--- config.mk ---
export PLATFORM = ihp-sg13g2
export DESIGN_NAME = mmio_uart_tx
export DESIGN_NICKNAME = d
export VERILOG_FILES = /design/src/rtl/mmio_uart_tx.sv
export SDC_FILE = /design/constraint.sdc
export NUM_CORES = 1
export LEC_CHECK = 0
export ABC_AREA = 1
export BUFFER_PORTS_ARGS = -buffer_cell sg13g2_buf_2
export CAP_MARGIN = 20
export CELL_PAD_IN_SITES_DETAIL_PLACEMENT = 0
export CELL_PAD_IN_SITES_GLOBAL_PLACEMENT = 1
export CORE_UTILIZATION = 40
export DETAILED_ROUTE_END_ITERATION = 8
export PLACE_DENSITY_LB_ADDON = 0.1
export SLEW_MARGIN = 5
export SYNTH_ARGS = -nofsm -noshare
export SYNTH_HDL_FRONTEND = slang
export SYNTH_SLANG_ARGS = --single-unit
--- constraint.sdc ---
create_clock -name clk -period 1.2 [get_ports clk]
set_input_delay 0.06 -clock clk [delete_from_list [all_inputs] [get_ports clk]]
set_output_delay 0.06 -clock clk [all_outputs]
set_load 0.005 [all_outputs]
--- src/rtl/mmio_uart_tx.sv ---
// mmio_uart_tx: memory-mapped 8N1 UART transmitter.
// Processor stores to DATA are queued in a small byte FIFO. A bit-serial engine
// drains the FIFO onto tx. STATUS reports full/empty/busy/overflow and the
// FIFO occupancy. Loads are returned one cycle later through a registered port.
module mmio_uart_tx #(
    parameter int unsigned INPUT_CLOCK_RATE = 33_333_333,
    parameter int unsigned BAUD_RATE        = 19_200,
    parameter int unsigned FIFO_DEPTH       = 8,
    parameter logic [31:0] BASE_ADDRESS     = 32'h0000_7f40
) (
    input  logic        clk,
    input  logic        rst,
    input  logic [31:0] address,
    input  logic        MemWrite,
    input  logic        MemRead,
    input  logic [31:0] io_memory_write,
    output logic [31:0] io_memory_read,
    output logic        valid_io_read,
    output logic        tx
);

    localparam int unsigned CLKS_PER_BIT   = INPUT_CLOCK_RATE / BAUD_RATE;
    localparam int unsigned CNT_W          = (CLKS_PER_BIT > 1) ? $clog2(CLKS_PER_BIT) : 1;
    localparam int unsigned PTR_W          = (FIFO_DEPTH > 1) ? $clog2(FIFO_DEPTH) : 1;
    localparam int unsigned OCC_W          = PTR_W + 1;
    localparam logic [31:0] STATUS_ADDRESS = BASE_ADDRESS + 32'd4;
    localparam logic [CNT_W-1:0] BAUD_LAST = CNT_W'(CLKS_PER_BIT - 1);
    localparam logic [OCC_W-1:0] OCC_FULL  = OCC_W'(FIFO_DEPTH);

    typedef enum logic [1:0] {
        ST_IDLE,
        ST_START,
        ST_DATA,
        ST_STOP
    } tx_state_t;

    // ------------------------------------------------------------------
    // Bus decode
    // ------------------------------------------------------------------
    logic data_sel;
    logic status_sel;
    logic push_req;
    logic status_wr;
    logic unused_store_bits;

    assign data_sel          = (address == BASE_ADDRESS);
    assign status_sel        = (address == STATUS_ADDRESS);
    assign push_req          = MemWrite && data_sel;
    assign status_wr         = MemWrite && status_sel;
    // Upper store bits carry no meaning for either register.
    assign unused_store_bits = ^io_memory_write[31:8];

    // ------------------------------------------------------------------
    // Byte FIFO
    // ------------------------------------------------------------------
    logic [7:0]       fifo_mem [FIFO_DEPTH];
    logic [PTR_W-1:0] wr_ptr;
    logic [PTR_W-1:0] rd_ptr;
    logic [OCC_W-1:0] fifo_count;
    logic             fifo_full;
    logic             fifo_empty;
    logic             push_ok;
    logic             pop;
    logic             overflow;

    assign fifo_full  = (fifo_count == OCC_FULL);
    assign fifo_empty = (fifo_count == '0);
    // A push into a full FIFO still fits when the engine pops in the same cycle.
    assign push_ok    = push_req && (!fifo_full || pop);

    // FIFO storage write port.
    // NOTE: the storage array is deliberately not reset; pointers and count define which entries are valid, and an unreset array can map onto RAM.
    always_ff @(posedge clk) begin
        if (push_ok) begin
            fifo_mem[wr_ptr] <= io_memory_write[7:0];
        end
    end

    // FIFO pointers and occupancy.
    // NOTE: sequential state is assigned with non-blocking assignments so every flop samples pre-edge values.
    always_ff @(posedge clk or negedge rst) begin
        if (!rst) begin
            wr_ptr     <= '0;
            rd_ptr     <= '0;
            fifo_count <= '0;
        end else begin
            if (push_ok) begin
                wr_ptr <= wr_ptr + PTR_W'(1);
            end
            if (pop) begin
                rd_ptr <= rd_ptr + PTR_W'(1);
            end
            if (push_ok && !pop) begin
                fifo_count <= fifo_count + OCC_W'(1);
            end else if (!push_ok && pop) begin
                fifo_count <= fifo_count - OCC_W'(1);
            end
        end
    end

    // Sticky overflow flag: set by a dropped push, cleared by software.
    always_ff @(posedge clk or negedge rst) begin
        if (!rst) begin
            overflow <= 1'b0;
        end else if (push_req && fifo_full && !pop) begin
            overflow <= 1'b1;
        end else if (status_wr && io_memory_write[3]) begin
            overflow <= 1'b0;
        end
    end

    // ------------------------------------------------------------------
    // Transmit engine
    // ------------------------------------------------------------------
    tx_state_t        state;
    tx_state_t        state_next;
    logic [CNT_W-1:0] baud_cnt;
    logic [CNT_W-1:0] baud_cnt_next;
    logic [2:0]       bit_idx;
    logic [2:0]       bit_idx_next;
    logic [7:0]       shift;
    logic [7:0]       shift_next;
    logic             tx_next;
    logic             baud_done;
    logic             busy;

    assign baud_done = (baud_cnt == BAUD_LAST);
    assign busy      = (state != ST_IDLE) || !fifo_empty;

    // Next-state, pop request and next serial level.
    always_comb begin
        // NOTE: every signal assigned here gets a default first, so no path can infer a latch.
        state_next    = state;
        baud_cnt_next = baud_cnt + CNT_W'(1);
        bit_idx_next  = bit_idx;
        shift_next    = shift;
        pop           = 1'b0;
        tx_next       = 1'b1;

        case (state)
            ST_IDLE: begin
                baud_cnt_next = '0;
                if (!fifo_empty) begin
                    pop        = 1'b1;
                    shift_next = fifo_mem[rd_ptr];
                    state_next = ST_START;
                end
            end
            ST_START: begin
                if (baud_done) begin
                    baud_cnt_next = '0;
                    bit_idx_next  = '0;
                    state_next    = ST_DATA;
                end
            end
            ST_DATA: begin
                if (baud_done) begin
                    baud_cnt_next = '0;
                    if (bit_idx == 3'd7) begin
                        state_next = ST_STOP;
                    end else begin
                        shift_next   = shift >> 1;
                        bit_idx_next = bit_idx + 3'd1;
                    end
                end
            end
            ST_STOP: begin
                if (baud_done) begin
                    baud_cnt_next = '0;
                    // Chain straight into the next frame when data is waiting.
                    if (!fifo_empty) begin
                        pop        = 1'b1;
                        shift_next = fifo_mem[rd_ptr];
                        state_next = ST_START;
                    end else begin
                        state_next = ST_IDLE;
                    end
                end
            end
            default: begin
                baud_cnt_next = '0;
                state_next    = ST_IDLE;
            end
        endcase

        // Line level follows the state being entered, so tx is a pure flop output.
        case (state_next)
            ST_START: tx_next = 1'b0;
            ST_DATA:  tx_next = shift_next[0];
            default:  tx_next = 1'b1;
        endcase
    end

    // Transmit engine registers, including the registered serial output.
    always_ff @(posedge clk or negedge rst) begin
        if (!rst) begin
            state    <= ST_IDLE;
            baud_cnt <= '0;
            bit_idx  <= '0;
            shift    <= '0;
            tx       <= 1'b1;
        end else begin
            state    <= state_next;
            baud_cnt <= baud_cnt_next;
            bit_idx  <= bit_idx_next;
            shift    <= shift_next;
            tx       <= tx_next;
        end
    end

    // ------------------------------------------------------------------
    // Load path
    // ------------------------------------------------------------------
    logic [31:0] status_word;

    assign status_word = {19'd0, 5'(fifo_count), 4'd0, overflow, busy, fifo_empty, fifo_full};

    // Registered load response: one-cycle valid pulse, data zero unless STATUS.
    always_ff @(posedge clk or negedge rst) begin
        if (!rst) begin
            valid_io_read  <= 1'b0;
            io_memory_read <= '0;
        end else begin
            valid_io_read  <= MemRead && (data_sel || status_sel);
            io_memory_read <= (MemRead && status_sel) ? status_word : 32'h0;
        end
    end

endmodule

# --- Word level (Yosys, flattened, before mapping) ---
# Memories as Yosys holds them, arrays and structs flattened.
# Cells that the tools add are included.
totals:
  register_bits: 49
  ram_bits: 64
  inputBits: 68
  out_inout_bits: 34
  memories: 1
mem_list:
  columns: ["memory", "words", "width", "read_ports", "rd_clocked_by_memory_dff", "wr", "line", "rtl"]
  rows:
  - ["fifo_mem", 8, 8, 1, 0, 1, "56", "logic [7:0] fifo_mem [FIFO_DEPTH];"]
classes:
  addsub: 6
  n_eq_ne: 14
  n_mux: 29
  reduce_logical: 27
ops:
  columns: ["cell", "count"]
  rows:
  - ["equality test 32 x 15 -> 1 bit, second input constant", 2]
  - ["2-to-1 mux 8 bit", 4]
  - ["case mux 8 bit (3 select lines)", 1]
  - ["case mux 11 bit (2 select lines)", 1]
  - ["2-to-1 mux 12 bit", 1]
  - ["adder 11 x 1 -> 11 bit, second input constant", 1]
  - ["equality test 11 bit, second input constant", 1]
  - ["2-to-1 mux 11 bit", 1]
  - ["logical AND 1 bit", 10]
  - ["2-to-1 mux 2 bit", 5]
  - ["adder 3 x 1 -> 3 bit, second input constant", 3]
  - ["2-to-1 mux 3 bit", 3]
  - ["2-to-1 mux 4 bit", 2]
  - ["!= test 2 bit, second input constant", 4]
  - ["case mux 2 bit (4 select lines)", 1]
  - ["AND reduction 4 bit", 2]
  - ["nonzero test 2 bit", 4]
  - ["2-to-1 mux 1 bit", 7]
  - ["equality test 2 bit, second input constant", 3]
  - ["case mux 3 bit (2 select lines)", 1]
  - ["adder 4 x 1 -> 4 bit, second input constant", 1]
  - ["equality test 2 x 1 -> 1 bit, second input constant", 2]
  - ["equality test 4 bit, second input constant", 1]
  - ["zero test 1 bit", 4]
  - ["other kinds (8)", 11]

# --- Longest topological paths before layout ---
# Gate-level depths: netlist (run 1).
logic_depth:
  word_depth: 10
  mapped_depth: 16
  ltp_nobuf: 16

# --- Least setup slack after synthesis (run 1) ---
# No wires, ideal clock.
synth_timing:
  path_type: "reg-to-reg"
  start: "reg fifo_count[0]"
  end: "reg fifo_count[3]"
  setup_ns: 0.122
  t_arrival_ns: 1.158
  path_slack_ns: -0.079
  stages_incl_launch_ff: 14
  n_path_buf: 1
  synth_period_minus_slack_ns: 1.279
  path_cell_list: "dfrbpq_1 > inv_4 > nand3_1 > nor2_2 > buf_8 > inv_8 > nand3_1 > nand4_1 > a21oi_2 > nor2b_2 > nor2b_2 > nor2b_1 > nor2b_2 > nor2_2"
synth_via:
  elab_chain_cells: 9
  word_cells_on_any_way: 17
synth_lines:
  columns: ["item", "line", "rtl"]
  rows:
  - ["from (decl)", "59", "logic [OCC_W-1:0] fifo_count;"]
  - ["from (signal assigned)", "94", "fifo_count <= fifo_count + OCC_W'(1);"]
  - ["from (signal assigned)", "96", "fifo_count <= fifo_count - OCC_W'(1);"]
  - ["zero test 4 bit", "67", "assign fifo_empty = (fifo_count == '0);"]
  - ["2-to-1 mux 1 bit", "143, 171", null]
  - ["2-to-1 mux 1 bit", "168", "if (baud_done) begin"]
  - ["case mux 1 bit (2 select lines)", "140", "case (state)"]
  - ["logical OR 1 bit", "69", "assign push_ok = push_req && (!fifo_full || pop);"]
  - ["logical AND 1 bit", "69", null]
  - ["zero test 1 bit", "95", "end else if (!push_ok && pop) begin"]
  - ["logical AND 1 bit", "95", null]
  - ["nonzero test 2 bit (no source line)", null, null]
# Parallel ways exist; a longest one is shown, timed or not. The select of a mux whose other input is x is not followed.
# A chain may end at the register's enable or synchronous reset.

# --- Final worst setup path (run 1) ---
layout_timing:
  start: "reg baud_cnt[5]"
  end: "reg fifo_count[2]"
layout_via:
  elab_chain_cells: 8
  word_cells_on_any_way: 11
layout_lines:
  columns: ["item", "line", "rtl"]
  rows:
  - ["from (decl)", "117", "logic [CNT_W-1:0] baud_cnt;"]
  - ["from (signal assigned)", "204", "baud_cnt <= baud_cnt_next;"]
  - ["equality test 11 bit *", "127", "assign baud_done = (baud_cnt == BAUD_LAST);"]
  - ["2-to-1 mux 1 bit *", "168", null]
  - ["case mux 1 bit (2 select lines) *", "140", null]
  - ["logical OR 1 bit", "69", null]
  - ["logical AND 1 bit", "69", null]
  - ["zero test 1 bit", "95", null]
  - ["logical AND 1 bit", "95", null]
  - ["nonzero test 2 bit (no source line)", null, null]
# Every way passes the cells marked *; elsewhere a longest branch is shown, timed or not.

==> results.toml, run 1 <==
[pwr]
switching_power_w = 0.001196
total_power_w = 0.008257
seq_power_share_pct = 59.1
power_frac_comb_pct = 2.2
p_int_w = 0.007061
vdd_ir_drop_max_mv = 20.78
pwr-share-clk_pct = 38.7
p_sw_share_pct = 14.48
p_leak_nw = 768.9
p_per_area_nw_per_um2 = 615.2

[logic_synthesis]
netlist_top_cells_area = "dfrbpq_1 (53%), o21ai_1 (7.8%), nand2_1 (7.6%)"
synth_top_area_share_pct = 52.91
yosysTopAreaCell = "dfrbpq_1"
ys_types = 35
ys_warn_count = 1
synth.avg_cell_area_um2 = 15.32
ys_ff_latch = 109
ys_seq_area_share_pct = 52.91
synth_flop_cell = "dfrbpq_1"
postSynthCellCount = 659
netlist_area_um2 = 10090

[final_layout]
drive_gt1_share_pct = 20.11
mostFrequentLayoutCell = "buf_1"
mostFrequentLayoutCells = "buf_1 (121), dfrbpq_1 (104), nand2_1 (88)"
antennaDiodeCount = 0
syn2layout_area_growth_pct = 32.99
num-nets-final = 995
fin_cells = 940

[place]
placed_cells = 889
place_congestion = 0.5049
hpwl_um = 15130
io_buffers = 53

[timing]
final.setup.worst_slack_ns = -0.1590
rsz0062_at_grt = "yes"
slew_viol_final = 0
worstMarginPinSlew_ns = 0.2700
finalSetupViolations = 71
fin_crit_sh_pct = 113.3
drv_fanout = 1
max_freq_mhz = 735.8
clock_skew_ns = 0.004789
final_hold_viol_count = 0
finalCriticalPeriod_ns = 1.359
slew_headroom_pct = 89.23

[grt]
grt-ovfl-total = 0
grt_pass1_vias = 4983
antenna_found_initial = 0
grt_usage_pct = 6.995
grt_pass1_wl_um = 30700
grt_max_degree = 17

[floorplan]
die_y_um = 193.9
dieArea_um2 = 37580
core_area_um2 = 24550
start_util_pct = 41.12
ios = 102
die_x_um = 193.9
tap_cells = 0
core.rowCount = 41

[route]
wl_metal3_um = 8349
drt_iter0_drc = 233
metal2_length_um = 10650
via_per_inst = 5.196
wl_per_cell_um = 20.62
vias = 4884
top_layer_used = "Metal4"
ant_nets = 0
drc_errors = 0
firstDrtPassIters = 4
wl_um = 19380
route.metal4.wl_um = 386

[clocking]
clk_pin_slew_worst_paths_ns = 0.03
clockBufferDepth = 2
root_buffer = "buf_8"
worstSkewPairLatency_ns = 0.30
cts_sinks = 109
h-tree-depth = 4
tritoncts = "done"
cts_buffers = 17

[min_path]
hold_depth = 4
min_from = "io_memory_write[3]"
hp-class = "in2reg"
min_to = "overflow$_DFFE_PN0P_"

[worst_setup_path]
cp_max_fo = 3
r2r_cells = 14
r2r_slack_ns = -0.16
r2r_start = "baud_cnt[5]$_DFF_PN0_"
cp-end-kind = "flop"
arrival_ns = 1.53
crit_path_start = "baud_cnt[5]$_DFF_PN0_"
r2r-end = "fifo_count[2]$_DFFE_PN0P_"
cp.required_ns = 1.37
critical_path_class = "reg2reg"
startpoint_type = "flop"

[status]
violations = "fanout limit, setup timing"
status = "complete, but fails checks"

[flow_run]
cap_violations = 0
[sequential cells by signal, indices dropped and copies added, names as in the netlist]
name and cells:
valid_io_read 1, rd_ptr 3, shift 8, fifo_mem 64, state 2, tx 1
wr_ptr 3, bit_idx 3, baud_cnt 11, io_memory_read 8, fifo_count 4, overflow 1
[layer usage]
| metal | global-route usage [%] | vias up |
|---|---|---|
| Metal5 | 0 | - |
| Metal4 | 0.04743 | 0 |
| Metal3 | 11.14 | 71 |
| Metal2 | 17.43 | 2117 |
| Metal1 | - | 2696 |
[kinds of logic (layout without fill, tap and decap cells)]
family	after synthesis	in the layout	synth area share, %
AOI/OAI and AO/OA	136	136	12.92
xor gates and xnor gates	8	8	1.151
buffers and inverters	117	312	9.006
DFF	109	109	52.91
muxes	1	1	0.1798
other	2	88	0.1438
and+or+nand+nor	286	286	23.69
[cell usage after synthesis, drive strengths merged, types with 3 or more instances]
cell,number
nor2,66
buf,53
nand2b,23
a221oi,4
o21ai,87
nor3,23
xnor2,7
a22oi,14
nand3b,5
a21o,5
and2,3
a21oi,26
nor2b,8
nand2,112
inv,64
nor4,5
dfrbpq,109
nand3,29
nand4,11
[layout make-up]
type / count / area (um^2)
multi-input combinational: 431 / 3977
timing repair buffer: 216 / 2197
clock buffer: 29 / 836.4
fill: 1393 / 11130
clock inverter: 3 / 16.33
sequential: 109 / 5349
inverter: 64 / 408.2
tie: 88 / 638.7
[stage by stage]
stage | hold WS, ns | worst slack [ns] | cell area [um^2] | TNS, ns | util, %
2_1_floorplan | 0.1555 | -0.05880 | 10800 | -1.061 | -
3_3_place_gp | 0.2341 | -0.1584 | 12000 | -6.090 | 48.86
3_5_place_dp | 0.2388 | -0.2102 | 12000 | -8.165 | 48.86
4_1_cts | 0.02918 | -0.1694 | 13160 | -8.217 | 53.61
5_1_grt | 0.05004 | -0.3026 | 13420 | -18.61 | 54.68
6_report | 0.04107 | -0.1590 | 13420 | -7.964 | 54.68
[power by group through the flow]
stage               Combinational, W  Clock (W)  Sequential [W]
detailed placement          0.000172          0         0.00492
CTS                         0.000177    0.00327         0.00487
floorplan                  0.0000764          0         0.00492
finish                      0.000183    0.00320         0.00488
global placement            0.000170          0         0.00492
global route                0.000207    0.00340         0.00487
[how the worst max path moves through the flow]
stage                                      to  slack (ns)  cells after the start
floorplan           fifo_count[3]$_DFFE_PN0P_       -0.06                     13
CTS                  fifo_mem[1][6]$_DFFE_PP_       -0.17                     12
finish              fifo_count[2]$_DFFE_PN0P_       -0.16                     14
detailed placement   fifo_mem[1][6]$_DFFE_PP_       -0.21                     13
global placement     fifo_mem[1][5]$_DFFE_PP_       -0.16                     14
global route        fifo_count[3]$_DFFE_PN0P_       -0.30                     15
[worst max-delay path, cell delays in order (launching register included)]
cell and delay, ns:
dfrbpq_1 0.17, nor2_1 0.06, nand2_1 0.07, nor2_2 0.07, nand2_2 0.05, nand2_2 0.05
nand2_2 0.06, nand2_2 0.05, buf_2 0.08, buf_8 0.07, nand4_1 0.14, a21oi_2 0.12
xor2_1 0.12, nand2_1 0.06, o21ai_1 0.04
[repair_timing]
action | in CTS | in global routing
pin swaps | 6 | 8
setup endpoints to repair | 80 | 92
hold buffers | 2 | 0
setup buffers | 18 | 7
resized for setup | 27 | 48
hold endpoints to repair | 4 | 0
No activity file was read; power rests on OpenSTA's default activity.
==> run 2: changes to the inputs <==
--- a/config.mk
+++ b/config.mk
@@ -6,12 +6,13 @@
 export NUM_CORES = 1
 export LEC_CHECK = 0
 export ABC_AREA = 1
-export BUFFER_PORTS_ARGS = -buffer_cell sg13g2_buf_2
 export CAP_MARGIN = 20
 export CELL_PAD_IN_SITES_DETAIL_PLACEMENT = 0
 export CELL_PAD_IN_SITES_GLOBAL_PLACEMENT = 1
-export CORE_UTILIZATION = 40
+export CORE_ASPECT_RATIO = 1.5
+export CORE_UTILIZATION = 44
 export DETAILED_ROUTE_END_ITERATION = 8
+export DONT_BUFFER_PORTS = 1
 export PLACE_DENSITY_LB_ADDON = 0.1
 export SLEW_MARGIN = 5
 export SYNTH_ARGS = -nofsm -noshare
==> results.toml, run 2 (same netlist as run 1, synthesis figures left out) <==
[floorplan]
tap_cells = 0
ios = 102
die_x_um = 158.7
die_y_um = 220.5
start_util_pct = 45.10
core_area_um2 = 22380
dieArea_um2 = 34990
core.rowCount = 48

[worst_setup_path]
r2r-end = "fifo_count[3]$_DFFE_PN0P_"
slowest_stage = "dfrbpq_2"
arrival_ns = 1.54
crit_family = "simple AND/OR/NAND/NOR gates"
startpoint_type = "flop"
cp.required_ns = 1.38
r2r_cells = 14
cp-end-kind = "flop"
crit_chain = "nand3_1, nor2_2, nand2_2, nand2_2, nand2_2, nand2_2, buf_1, nand4_1, a21oi_2, nor2b_2, nor2b_2, nor2b_2, nor2b_2, nor2_2"
crit_path_start = "baud_cnt[0]$_DFF_PN0_"
cp_max_fo = 4
cp.depth = 14
slowest_delay_ns = 0.18
r2r_slack_ns = -0.16
path_buf_inv = 1
r2r_start = "baud_cnt[0]$_DFF_PN0_"
critical_path_class = "reg2reg"

[timing]
finalCriticalPeriod_ns = 1.361
slew_headroom_pct = 87.73
max_freq_mhz = 734.7
whs_ns = 0.01386
slew_viol_final = 0
final.setup.tns_ns = -7.127
finalSetupViolations = 81
worstMarginPinSlew_ns = 0.3078
final_hold_viol_count = 0
drv_fanout = 2
fin_crit_sh_pct = 113.4
clock_skew_ns = 0.01065
final.setup.worst_slack_ns = -0.1611
rsz0062_at_grt = "yes"

[grt]
grt-ovfl-total = 0
grt_pass1_vias = 4762
antenna_found_initial = 0
grt_usage_pct = 7.602
grt_pass1_wl_um = 30420
grt_max_degree = 46

[final_layout]
fin_area_um2 = 13030
mostFrequentLayoutCells = "dfrbpq_1 (104), buf_1 (96), o21ai_1 (87)"
syn2layout_area_growth_pct = 29.05
largest_reg_flops = 64
fin_util_pct = 58.20
num-nets-final = 923
mostFrequentLayoutCell = "dfrbpq_1"
antennaDiodeCount = 0
regMostFlops = "fifo_mem"
reg_top3 = "fifo_mem x64, baud_cnt x11"
drive_gt1_share_pct = 18.22

[flow_run]
cap_violations = 0

[min_path]
hold_depth = 2
min_from = "io_memory_write[0]"
min_to = "fifo_mem[1][0]$_DFFE_PP_"
hp-class = "in2reg"

[route]
drc_errors = 0
wl_per_cell_um = 22.71
ant_nets = 0
vias = 4817
wl_um = 19690
route.metal4.wl_um = 691
metal2_length_um = 11710
firstDrtPassIters = 4
wl_metal3_um = 7289
via_per_inst = 5.556
drt_iter0_drc = 228

[clocking]
clk_pin_slew_worst_paths_ns = 0.03
clockBufferDepth = 2
h-tree-depth = 4
root_buffer = "buf_8"
worstSkewPairLatency_ns = 0.31
tritoncts = "done"
cts_buffers = 17
cts_sinks = 109

[place]
io_buffers = 0
place_congestion = 0.5129
hpwl_um = 14640
place_area_um2 = 11310

[pwr]
total_power_w = 0.008163
p_leak_nw = 657.8
vdd_ir_drop_max_mv = 18.95
p_per_area_nw_per_um2 = 626.7

[status]
violations = "fanout limit, setup timing"
status = "complete, but fails checks"
-- run 2: cell types whose count changed in the layout (fill, tap and decap cells not counted), sizes merged --
cell / previous run / this run
buf: 243 / 166
dlygate4sd3: 2 / 6
-- run 2: worst max-delay path by stage --
stage          slack (ns)                        end
2_1_floorplan       -0.06  fifo_count[3]$_DFFE_PN0P_
3_3_place_gp        -0.18   fifo_mem[0][1]$_DFFE_PP_
3_5_place_dp        -0.22   fifo_mem[0][0]$_DFFE_PP_
4_1_cts             -0.12   fifo_mem[1][4]$_DFFE_PP_
5_1_grt             -0.26  fifo_count[3]$_DFFE_PN0P_
6_report            -0.16  fifo_count[3]$_DFFE_PN0P_
-- run 2: final cells by class --
class,instances,area (um^2)
clock buffer,28,829.2
clock inverter,3,16.33
fill,1238,9357
inverter,64,413.7
multi-input combinational,431,4057
sequential,109,5349
tie,88,638.7
timing repair buffer,144,1722
-- run 2: timing repair --
item,4_1_cts,5_1_grt
resized for setup,28,83
setup buffers,10,21
setup endpoints to repair,84,88
endpoints found under the hold margin,48,45
hold buffers,5,2
pin swaps,12,16
cloned,0,0
-- run 2: through the flow --
step | instances | worst slack, ns
floorplan | 745 | -0.05880
global placement | 808 | -0.1753
detailed placement | 808 | -0.2237
CTS | 852 | -0.1184
global route | 867 | -0.2609
finish | 867 | -0.1611
-- run 2: layer usage --
metal	vias up	global-route usage (%)	part of all wire, %
Metal4	0	0.3265	3.5
Metal3	128	10.46	37
Metal2	2134	21.06	59
Metal1	2555	-	-
Metal5	-	0	0
-- run 2: power by group --
part / internal (W) / total, W / switching, W
registers: 0.00488 / 0.00488 / 0.00000000000223
clock network: 0.00211 / 0.00317 / 0.00106
logic: 0.0000281 / 0.000119 / 0.0000906
total: 0.00701 / 0.00816 / 0.00115
==> run 3: changes to the inputs <==
--- a/config.mk
+++ b/config.mk
@@ -5,12 +5,11 @@
 export SDC_FILE = /design/constraint.sdc
 export NUM_CORES = 1
 export LEC_CHECK = 0
-export ABC_AREA = 1
 export CAP_MARGIN = 20
-export CELL_PAD_IN_SITES_DETAIL_PLACEMENT = 0
-export CELL_PAD_IN_SITES_GLOBAL_PLACEMENT = 1
+export CELL_PAD_IN_SITES_DETAIL_PLACEMENT = 1
+export CELL_PAD_IN_SITES_GLOBAL_PLACEMENT = 2
 export CORE_ASPECT_RATIO = 1.5
-export CORE_UTILIZATION = 44
+export CORE_UTILIZATION = 39
 export DETAILED_ROUTE_END_ITERATION = 8
 export DONT_BUFFER_PORTS = 1
 export PLACE_DENSITY_LB_ADDON = 0.1
==> results.toml, run 3 <==
[status]
status = "complete, but fails checks"
violations = "fanout limit, setup timing"

[timing]
slew_headroom_pct = 90.05
slew_viol_final = 0
drv_fanout = 1
clock_skew_ns = 0.01222
max_freq_mhz = 676.1
final.setup.worst_slack_ns = -0.2791
rsz0062_at_grt = "yes"
fin_crit_sh_pct = 123.3
worstMarginPinSlew_ns = 0.2494
finalCriticalPeriod_ns = 1.479
final_hold_viol_count = 0
finalSetupViolations = 84
whs_ns = 0.03716

[min_path]
hp-class = "in2reg"
min_to = "fifo_count[3]$_DFFE_PN0P_"
hold_depth = 3
min_from = "MemWrite"

[final_layout]
fin_cells = 642
fin_area_um2 = 12250
antennaDiodeCount = 0
num-nets-final = 709
largest_reg_flops = 64
reg_top3 = "fifo_mem x64, baud_cnt x11"
drive_gt1_share_pct = 15.73
mostFrequentLayoutCell = "dfrbpq_1"
syn2layout_area_growth_pct = 24.48
regMostFlops = "fifo_mem"
mostFrequentLayoutCells = "dfrbpq_1 (108), mux2_1 (72), buf_1 (69)"

[floorplan]
die_x_um = 164.7
ios = 102
start_util_pct = 39.54
die_y_um = 229.6
core.rowCount = 51
core_area_um2 = 24890
tap_cells = 0
dieArea_um2 = 37810

[worst_setup_path]
crit_chain = "nand3_1, nor3_1, buf_2, a21oi_2, nor4_2, buf_2, nand4_1, buf_4, mux2_1"
cp_max_fo = 8
arrival_ns = 1.66
startpoint_type = "flop"
slowest_delay_ns = 0.19
critical_path_class = "reg2reg"
cp-end-kind = "flop"
crit_top_cell = "buf_2"
slowest_stage = "dfrbpq_2"
cp.required_ns = 1.38
r2r_cells = 9
r2r_slack_ns = -0.28
r2r-end = "fifo_mem[3][1]$_DFFE_PP_"
r2r_start = "baud_cnt[1]$_DFF_PN0_"

[grt]
grt-ovfl-total = 0
antenna_found_initial = 0
grt_usage_pct = 7.056
grt_pass1_vias = 4011
grt_max_degree = 46
grt_pass1_wl_um = 29170

[clocking]
clockBufferDepth = 2
cts_sinks = 109
h-tree-depth = 4
clk_pin_slew_worst_paths_ns = 0.03
root_buffer = "buf_8"
cts_buffers = 17
worstSkewPairLatency_ns = 0.31
tritoncts = "done"

[pwr]
switching_power_w = 0.001267
p_leak_nw = 813.3
pwr-share-clk_pct = 36.4
p_sw_share_pct = 15.09
vdd_ir_drop_max_mv = 15.79
p_per_area_nw_per_um2 = 685.0
p_int_w = 0.007124
power_frac_comb_pct = 4.7
seq_power_share_pct = 58.9

[logic_synthesis]
postSynthCellCount = 473
netlist_top_cells_area = "dfrbpq_1 (54%), mux2_1 (13%), mux4_1 (6.2%)"
synth_top_area_share_pct = 54.26
yosysTopAreaCell = "dfrbpq_1"
ys_warn_count = 1
ys_types = 33
netlist_area_um2 = 9841
synth.avg_cell_area_um2 = 20.81
ys_ff_latch = 109
synth_flop_cell = "dfrbpq_1"
synth_most_common_cell = "dfrbpq_1"
yosys-top-cells-count = "dfrbpq_1 (109), mux2_1 (72), buf_1 (56)"
ys_seq_area_share_pct = 54.26

[route]
firstDrtPassIters = 5
ant_nets = 0
drt_iter0_drc = 171
route.metal4.wl_um = 609
metal2_length_um = 12160
wl_per_cell_um = 30.61
wl_um = 19650
drc_errors = 0
vias = 3829
via_per_inst = 5.964
wl_metal3_um = 6854

[place]
place_area_um2 = 10770
io_buffers = 0
hpwl_um = 14360
pre_cts_ws_ns = -0.4550
placed_cells = 584
place_congestion = 0.4461

[flow_run]
cap_violations = 0
## run 3: changes by cell type in the layout (fill, tap and decap cells not counted), sizes merged, moves of 15 or more
| cell | delta |
|---|---|
| buf | -33 |
| nand2b | -17 |
| nand3 | -20 |
| o21ai | -75 |
| inv | -48 |
| nand2 | -80 |
| mux2 | +71 |
| nor2 | -44 |
| mux4 | +16 |
| nor3 | -15 |
## run 3: final cells by class
| cell class | instances | area, um^2 |
|---|---|---|
| fillers | 1585 | 12640 |
| flip-flops and latches | 109 | 5342 |
| multi-input cells | 280 | 4048 |
| repair buffers | 129 | 1368 |
| clock buffers | 17 | 749.3 |
| tie cells | 88 | 638.7 |
| inverters | 16 | 88.91 |
| clock inverters | 3 | 16.33 |
## run 3: how the worst max path moves through the flow
stage                                     start                        to  slack (ns)
after floorplan                     address[26]  fifo_mem[3][0]$_DFFE_PP_       -0.23
after global placement              address[26]  fifo_mem[2][0]$_DFFE_PP_       -0.44
after detailed placement            address[26]  fifo_mem[2][4]$_DFFE_PP_       -0.45
after CTS                 baud_cnt[0]$_DFF_PN0_  fifo_mem[4][1]$_DFFE_PP_       -0.28
after global routing      baud_cnt[2]$_DFF_PN0_  fifo_mem[3][2]$_DFFE_PP_       -0.43
final                     baud_cnt[1]$_DFF_PN0_  fifo_mem[3][1]$_DFFE_PP_       -0.28
## run 3: power groups by stage
stage / registers (W) / clock network, W / logic, W
global route: 0.00494 / 0.00327 / 0.000430
floorplan: 0.00499 / 0 / 0.000211
finish: 0.00494 / 0.00306 / 0.000391
detailed placement: 0.00499 / 0 / 0.000252
global placement: 0.00499 / 0 / 0.000249
CTS: 0.00494 / 0.00313 / 0.000327
## run 3: worst max-delay path, delay by kind of cell (launching register included)
kind	cells	cell delay [ns]
multiplexers	1	0.15
flip-flops	1	0.19
buffers and inverters	3	0.45
AND/OR/NAND/NOR	4	0.49
AO/OA/AOI/OAI	1	0.07
## run 3: metrics by stage
step           TNS (ns)  utilization [%]  total power, W
5_1_grt          -27.72            49.22        0.008632
2_1_floorplan    -14.48                -        0.005199
3_5_place_dp     -27.42            43.25        0.005242
6_report         -16.75            49.22        0.008392
3_3_place_gp     -25.21            43.25        0.005238
4_1_cts          -28.82            47.83        0.008397
## run 3: routing by layer
metal	vias to the layer above	share of wire, %	track usage, %
Metal2	1732	62	20.31
Metal5	-	0.12	0
Metal1	2006	-	-
Metal3	85	35	8.952
Metal4	6	3.1	0.1791
## run 3: cells by family after synthesis
family / after synthesis / synth area share [%]
simple gates: 127 / 12.30
mux: 88 / 19.47
flops: 109 / 54.26
xor+xnor: 19 / 2.802
buf+inv: 82 / 6.361
other cells: 2 / 0.1475
compound gates: 46 / 4.661
## run 3: timing repair
item | 4_1_cts | 5_1_grt
hold endpoints to repair | 119 | 1
pin swaps | 18 | 18
setup endpoints to repair | 88 | 98
resized for setup | 24 | 37
hold buffers | 12 | 1
setup buffers | 29 | 18
